==> config.mk <==
export PLATFORM = asap7
export DESIGN_NAME = matmul_operand_streamer
export DESIGN_NICKNAME = d
export VERILOG_FILES = /design/src/rtl/matmul_pkg.sv /design/src/rtl/matmul_beat_fifo.sv /design/src/rtl/matmul_operand_streamer.sv
export SDC_FILE = /design/constraint.sdc
export NUM_CORES = 1
export LEC_CHECK = 0
export ABC_AREA = 1
export BUFFER_PORTS_ARGS = -buffer_cell BUFx2_ASAP7_75t_R
export CORE_ASPECT_RATIO = 1.75
export CORE_MARGIN = 3
export CORE_UTILIZATION = 35
export CORNER = WC
export CTS_CLUSTER_SIZE = 25
export DETAILED_ROUTE_END_ITERATION = 10
export PLACE_DENSITY_LB_ADDON = 0.15
export SLEW_MARGIN = 20
export SYNTH_ARGS = -nofsm -noshare
export SYNTH_HDL_FRONTEND = slang
export SYNTH_SLANG_ARGS = --single-unit
==> constraint.sdc <==
# times in ps, capacitances in fF
create_clock -name clk -period 903 [get_ports clk]
set_input_delay 180.6 -clock clk [delete_from_list [all_inputs] [get_ports clk]]
set_output_delay 180.6 -clock clk [all_outputs]
set_load 1 [all_outputs]
==> src/rtl/matmul_pkg.sv <==
// Shared types and helpers for the square-matmul operand and result streaming blocks.
package matmul_pkg;

  typedef enum logic [1:0] {IDLE, RUN, DRAIN} stream_state_t;

  typedef struct packed {
    logic last_k;
    logic last;
  } beat_tag_t;

  function automatic int rowmajor_addr(input int row, input int col, input int n);
    return row * n + col;
  endfunction

endpackage

==> src/rtl/matmul_beat_fifo.sv <==
// Two-entry beat buffer; slot0 is always the head so outputs come straight from a flop.
module matmul_beat_fifo #(
  parameter int W = 8
) (
  input  logic         clk,
  input  logic         rst,
  input  logic         push,
  input  logic [W-1:0] push_data,
  input  logic         pop,
  output logic [W-1:0] head,
  output logic [1:0]   count
);

  logic [W-1:0] slot0_q, slot0_d, slot1_q, slot1_d;
  logic [1:0]   count_q, count_d, wr_idx;
  logic         pop_ok;

  assign pop_ok = pop && (count_q != 2'd0);

  always_comb begin
    slot0_d = slot0_q;
    slot1_d = slot1_q;
    wr_idx  = count_q - {1'b0, pop_ok};
    count_d = count_q + {1'b0, push} - {1'b0, pop_ok};
    if (pop_ok) slot0_d = slot1_q;
    // Write position accounts for the shift caused by a same-cycle pop.
    if (push) begin
      if (wr_idx == 2'd0) slot0_d = push_data;
      else                slot1_d = push_data;
    end
  end

  always_ff @(posedge clk or posedge rst) begin
    if (rst) begin
      slot0_q <= '0;
      slot1_q <= '0;
      count_q <= 2'd0;
    end else begin
      slot0_q <= slot0_d;
      slot1_q <= slot1_d;
      count_q <= count_d;
    end
  end

  assign head  = slot0_q;
  assign count = count_q;

endmodule

==> src/rtl/matmul_operand_streamer.sv <==
// Streams {A[i][k], B[k][j]} operand beats in (i, j, k) order from two synchronous-read memories.
module matmul_operand_streamer
  import matmul_pkg::*;
#(
  parameter int  N      = 4,
  parameter int  DATA_W = 32,
  localparam int ADDR_W = $clog2(N * N)
) (
  input  logic              clk,
  input  logic              rst,
  input  logic              start,
  output logic              busy,
  output logic              done,
  output logic              mem_rd_en,
  output logic [ADDR_W-1:0] mem_a_addr,
  output logic [ADDR_W-1:0] mem_b_addr,
  input  logic [DATA_W-1:0] mem_a_rdata,
  input  logic [DATA_W-1:0] mem_b_rdata,
  output logic              valid_out,
  input  logic              ready_in,
  output logic [DATA_W-1:0] data_a,
  output logic [DATA_W-1:0] data_b,
  output logic              last_k,
  output logic              last
);

  typedef struct packed {
    logic [DATA_W-1:0] a;
    logic [DATA_W-1:0] b;
    beat_tag_t         tag;
  } operand_beat_t;

  localparam int             CNT_W    = (N > 1) ? $clog2(N) : 1;
  localparam logic [CNT_W-1:0] LAST_IDX = CNT_W'(N - 1);
  localparam logic [CNT_W-1:0] ONE      = CNT_W'(1);

  stream_state_t    state_q, state_d;
  logic [CNT_W-1:0] i_q, i_d, j_q, j_d, k_q, k_d;
  beat_tag_t        tag_q, tag_d;
  logic             inflight_q, inflight_d;
  logic             done_q, done_d;
  logic [ADDR_W-1:0] addr_a_q, addr_a_d, addr_b_q, addr_b_d;

  logic [1:0]    fifo_count;
  operand_beat_t head, push_beat;
  logic          pop, rd_en, last_issue;

  assign valid_out  = (fifo_count != 2'd0);
  assign pop        = valid_out && ready_in;
  // Occupancy after this cycle's pop plus the read already in flight must leave a free slot.
  assign rd_en      = (state_q == RUN) &&
                      (({1'b0, fifo_count} + {2'b00, inflight_q} - {2'b00, pop}) < 3'd2);
  assign last_issue = (i_q == LAST_IDX) && (j_q == LAST_IDX) && (k_q == LAST_IDX);

  assign addr_a_d   = rd_en ? ADDR_W'(rowmajor_addr(32'(i_q), 32'(k_q), N)) : addr_a_q;
  assign addr_b_d   = rd_en ? ADDR_W'(rowmajor_addr(32'(k_q), 32'(j_q), N)) : addr_b_q;
  assign inflight_d = rd_en;

  always_comb begin
    state_d = state_q;
    i_d     = i_q;
    j_d     = j_q;
    k_d     = k_q;
    tag_d   = tag_q;
    done_d  = 1'b0;
    unique case (state_q)
      IDLE: begin
        if (start) begin
          state_d = RUN;
          i_d     = '0;
          j_d     = '0;
          k_d     = '0;
        end
      end
      RUN: begin
        if (rd_en) begin
          tag_d.last_k = (k_q == LAST_IDX);
          tag_d.last   = last_issue;
          k_d          = (k_q == LAST_IDX) ? '0 : k_q + ONE;
          if (k_q == LAST_IDX) begin
            j_d = (j_q == LAST_IDX) ? '0 : j_q + ONE;
            if (j_q == LAST_IDX) i_d = (i_q == LAST_IDX) ? '0 : i_q + ONE;
          end
          if (last_issue) state_d = DRAIN;
        end
      end
      DRAIN: begin
        if (!inflight_q && ((fifo_count - {1'b0, pop}) == 2'd0)) begin
          state_d = IDLE;
          done_d  = 1'b1;
        end
      end
      default: state_d = IDLE;
    endcase
  end

  always_ff @(posedge clk or posedge rst) begin
    if (rst) begin
      state_q    <= IDLE;
      i_q        <= '0;
      j_q        <= '0;
      k_q        <= '0;
      tag_q      <= '0;
      inflight_q <= 1'b0;
      done_q     <= 1'b0;
      addr_a_q   <= '0;
      addr_b_q   <= '0;
    end else begin
      state_q    <= state_d;
      i_q        <= i_d;
      j_q        <= j_d;
      k_q        <= k_d;
      tag_q      <= tag_d;
      inflight_q <= inflight_d;
      done_q     <= done_d;
      addr_a_q   <= addr_a_d;
      addr_b_q   <= addr_b_d;
    end
  end

  // Read data arrives one cycle after issue, paired with the tag captured at issue.
  assign push_beat = '{a: mem_a_rdata, b: mem_b_rdata, tag: tag_q};

  matmul_beat_fifo #(.W($bits(operand_beat_t))) u_fifo (
    .clk       (clk),
    .rst       (rst),
    .push      (inflight_q),
    .push_data (push_beat),
    .pop       (pop),
    .head      (head),
    .count     (fifo_count)
  );

  assign busy       = (state_q != IDLE);
  assign done       = done_q;
  assign mem_rd_en  = rd_en;
  assign mem_a_addr = addr_a_d;
  assign mem_b_addr = addr_b_d;
  assign data_a     = head.a;
  assign data_b     = head.b;
  assign last_k     = head.tag.last_k;
  assign last       = head.tag.last;

endmodule

==> metrics.txt <==
initial DRC count around 110; final clock period utilization by the worst path ~84%; power per cell area 6130 nW/um^2; clk slew on worst S/H paths about 18 ps; leakage power 1.25 uW; total clock sinks 154; synthesized area per cell 0.144 sq um; gp weighted congestion between 0.5 and 0.6; Power Total roughly 840 uW; CTS tree built; ratio of cells with drive above 1 in the final layout 20.0%; Worst EP arrival 582 ps; Setup TNS Final 0 ps; DR pass1 iterations 4; Slew Limit Fails 0; fillers between 1,500 and 2,000; min cycle time layout 763 ps; H-Tree Depth 4; Syn Std Cell Area about 110 sq um; row cnt 86; area grow syn2layout 23.2%; drt via density approximately 6.3; post-synthesis sequential area ratio 52.8%; Core Footprint ~310 sq um; DP Wirelength 1850 um; Worst Hold Class register to register; Layout Cells excl Fill approximately 1,200; FF+latch count, synth 154; max_slew headroom 27.1%; I/O pins 146; post-cts resize count 0; CP Max Fanout 37; DR DRC count 0; postcts setup bufs 0; Initial Util 35.5%; post-placement cell area 129 sq um; Yosys Warn Count 1; Final nets 1,108; area of the multi-input gates 40.7 sq um; Worst-Skew Late Latency ~110 ps; GRT Util Overall 5.85%; worst endpoint required time 722 ps; Vias between 7,000 and 8,000; Mapped Cells 765; post-layout instance area ~140 sq um; status completed; global-route wire length before repair roughly 4200 um; RSZ-0062 raised after global routing no; critical path launch point type register; Hold-fix buffers, CTS 0; slowest cell on the critical path DFFASRHQNx1; Async SR Flop Fraction 100%; CTS buffer count 17; Die W between 15 and 20 um; CTS Buffer Depth 2; post-route ant nets 0; CP Cell Sequence INVx3 > OAI21x1 > NAND2x2 > NOR2x2 > NOR2x1 > AO21x1 > BUFx2; FMAX 1310 MHz; hold_ws 78.9 ps; Post-synth top flop DFFASRHQNx1; number of global-route vias before repair 7,450; Routed WL per cell about 2.2 um; largest net degree at the start of global routing 88; Post-Route WL 2740 um; Distinct cells, synth 30; Worst Clk Skew 8.67 ps; MaxCap Viol Count 0; register area about 58 sq um; maximum vdd drop just over 2 mV; Port Buffers 145; Final Hold Viols 0; placed cells approximately 1,200; Final setup viols 0; DIE HEIGHT 29.5 um; crit path kind register to output port; GRT Residual Overflow 0; Worst path max stage delay 122 ps; Worst-Margin Slew 233 ps; # diodes 0; CP endpoint kind output port; total die area 573 sq um; Root Driver BUFx8
critical path, delay by kind of cell (launching register included):
| family | cells | cell delay, ps |
|---|---|---|
| DFF | 1 | 122 |
| buffers and inverters | 2 | 121 |
| and+or+nand+nor | 3 | 137 |
| AOI/OAI and AO/OA | 2 | 83 |
kinds of logic after synthesis:
kind of cell	after synthesis	share of synthesized area (%)
other	1	0.0396
flip-flops	154	52.8
buffers and inverters	206	10.4
AO/OA/AOI/OAI	231	22.4
XOR/XNOR	1	0.145
AND/OR/NAND/NOR	172	14.2
state kept, by name, indices dropped and copies added (netlist names):
register and count:
done 1, addr_a_q 4, state_q 2, k_q 2, u_fifo.count 2, u_fifo.slot1_q 66
j_q 2, addr_b_q 4, push_beat 2, i_q 2, inflight_q 1, u_fifo.head 66
layer usage:
| layer | global-route usage (%) | wire [um] |
|---|---|---|
| M7 | 0 | 0 |
| M6 | 0 | 0 |
| M5 | 2.73 | 166 |
| M4 | 3.47 | 323 |
| M3 | 10.4 | 1210 |
| M2 | 12.3 | 1050 |
cell usage after synthesis, types with 5 or more instances:
master,instances,area share (%)
AND3x1,134,11
OAI21x1,83,8.8
AOI21x1,68,7.2
INVx1,149,5.9
AND2x2,6,0.47
DFFASRHQNx1,154,53
AO21x1,74,5.9
NOR2x1,13,1.0
BUFx3,18,1.4
NAND3x1,5,0.73
BUFx2,24,1.6
layout by cell type, fill, tap and decap left out, types with 5 or more instances in the layout:
| cell | netlist | final |
|---|---|---|
| AND2x2 | 6 | 6 |
| AND3x1 | 134 | 134 |
| AO21x1 | 74 | 73 |
| AOI21x1 | 68 | 68 |
| BUFx16f | 0 | 16 |
| BUFx2 | 24 | 151 |
| DFFASRHQNx1 | 154 | 154 |
| INVx1 | 149 | 147 |
| INVx3 | 1 | 7 |
| NAND3x1 | 5 | 5 |
| NOR2x1 | 13 | 13 |
| OAI21x1 | 83 | 83 |
| TIEHIx1 | 1 | 154 |
through the flow:
step | setup WS [ps] | utilization (%)
2_1_floorplan | 308 | -
3_3_place_gp | 207 | 41.6
3_5_place_dp | 200 | 41.6
4_1_cts | 129 | 43.8
5_1_grt | 106 | 43.8
6_report | 140 | 43.8
final cells by class:
class                   count  share of cell area [%]
flip-flops and latches    154                    42.9
multi-input cells         404                    29.9
repair buffers            155                    8.48
inverters                 154                    5.12
tie cells                 154                    4.95
clock buffers              23                    4.47
well taps                 172                    3.68
clock inverters             9                   0.568
power by group:
group / switching, uW / internal [uW] / leakage [uW]
Combinational: 209 / 144 / 0.766
Clock: 68.6 / 115 / 0.143
Sequential: 41.6 / 255 / 0.343
Total: 320 / 514 / 1.25
final timing paths:
| path | startpoint | to | slack [ps] | cells past startpoint |
|---|---|---|---|---|
| min in group asynchronous | rst | u_fifo.head[6]$_DFF_PP0_ | 121 | 2 |
| min | addr_a_q[1]$_DFF_PP0_ | addr_a_q[1]$_DFF_PP0_ | 79 | 1 |
| max in group asynchronous | rst | u_fifo.slot1_q[33]$_DFFE_PP0P_ | 570 | 3 |
| max reg2reg | u_fifo.count[1]$_DFF_PP0_ | u_fifo.head[57]$_DFF_PP0_ | 348 | 6 |
| min reg2reg | addr_a_q[1]$_DFF_PP0_ | addr_a_q[1]$_DFF_PP0_ | 79 | 1 |
| max | inflight_q$_DFF_PP0_ | mem_b_addr[0] | 140 | 7 |
Power figures use the tool's default switching activity.
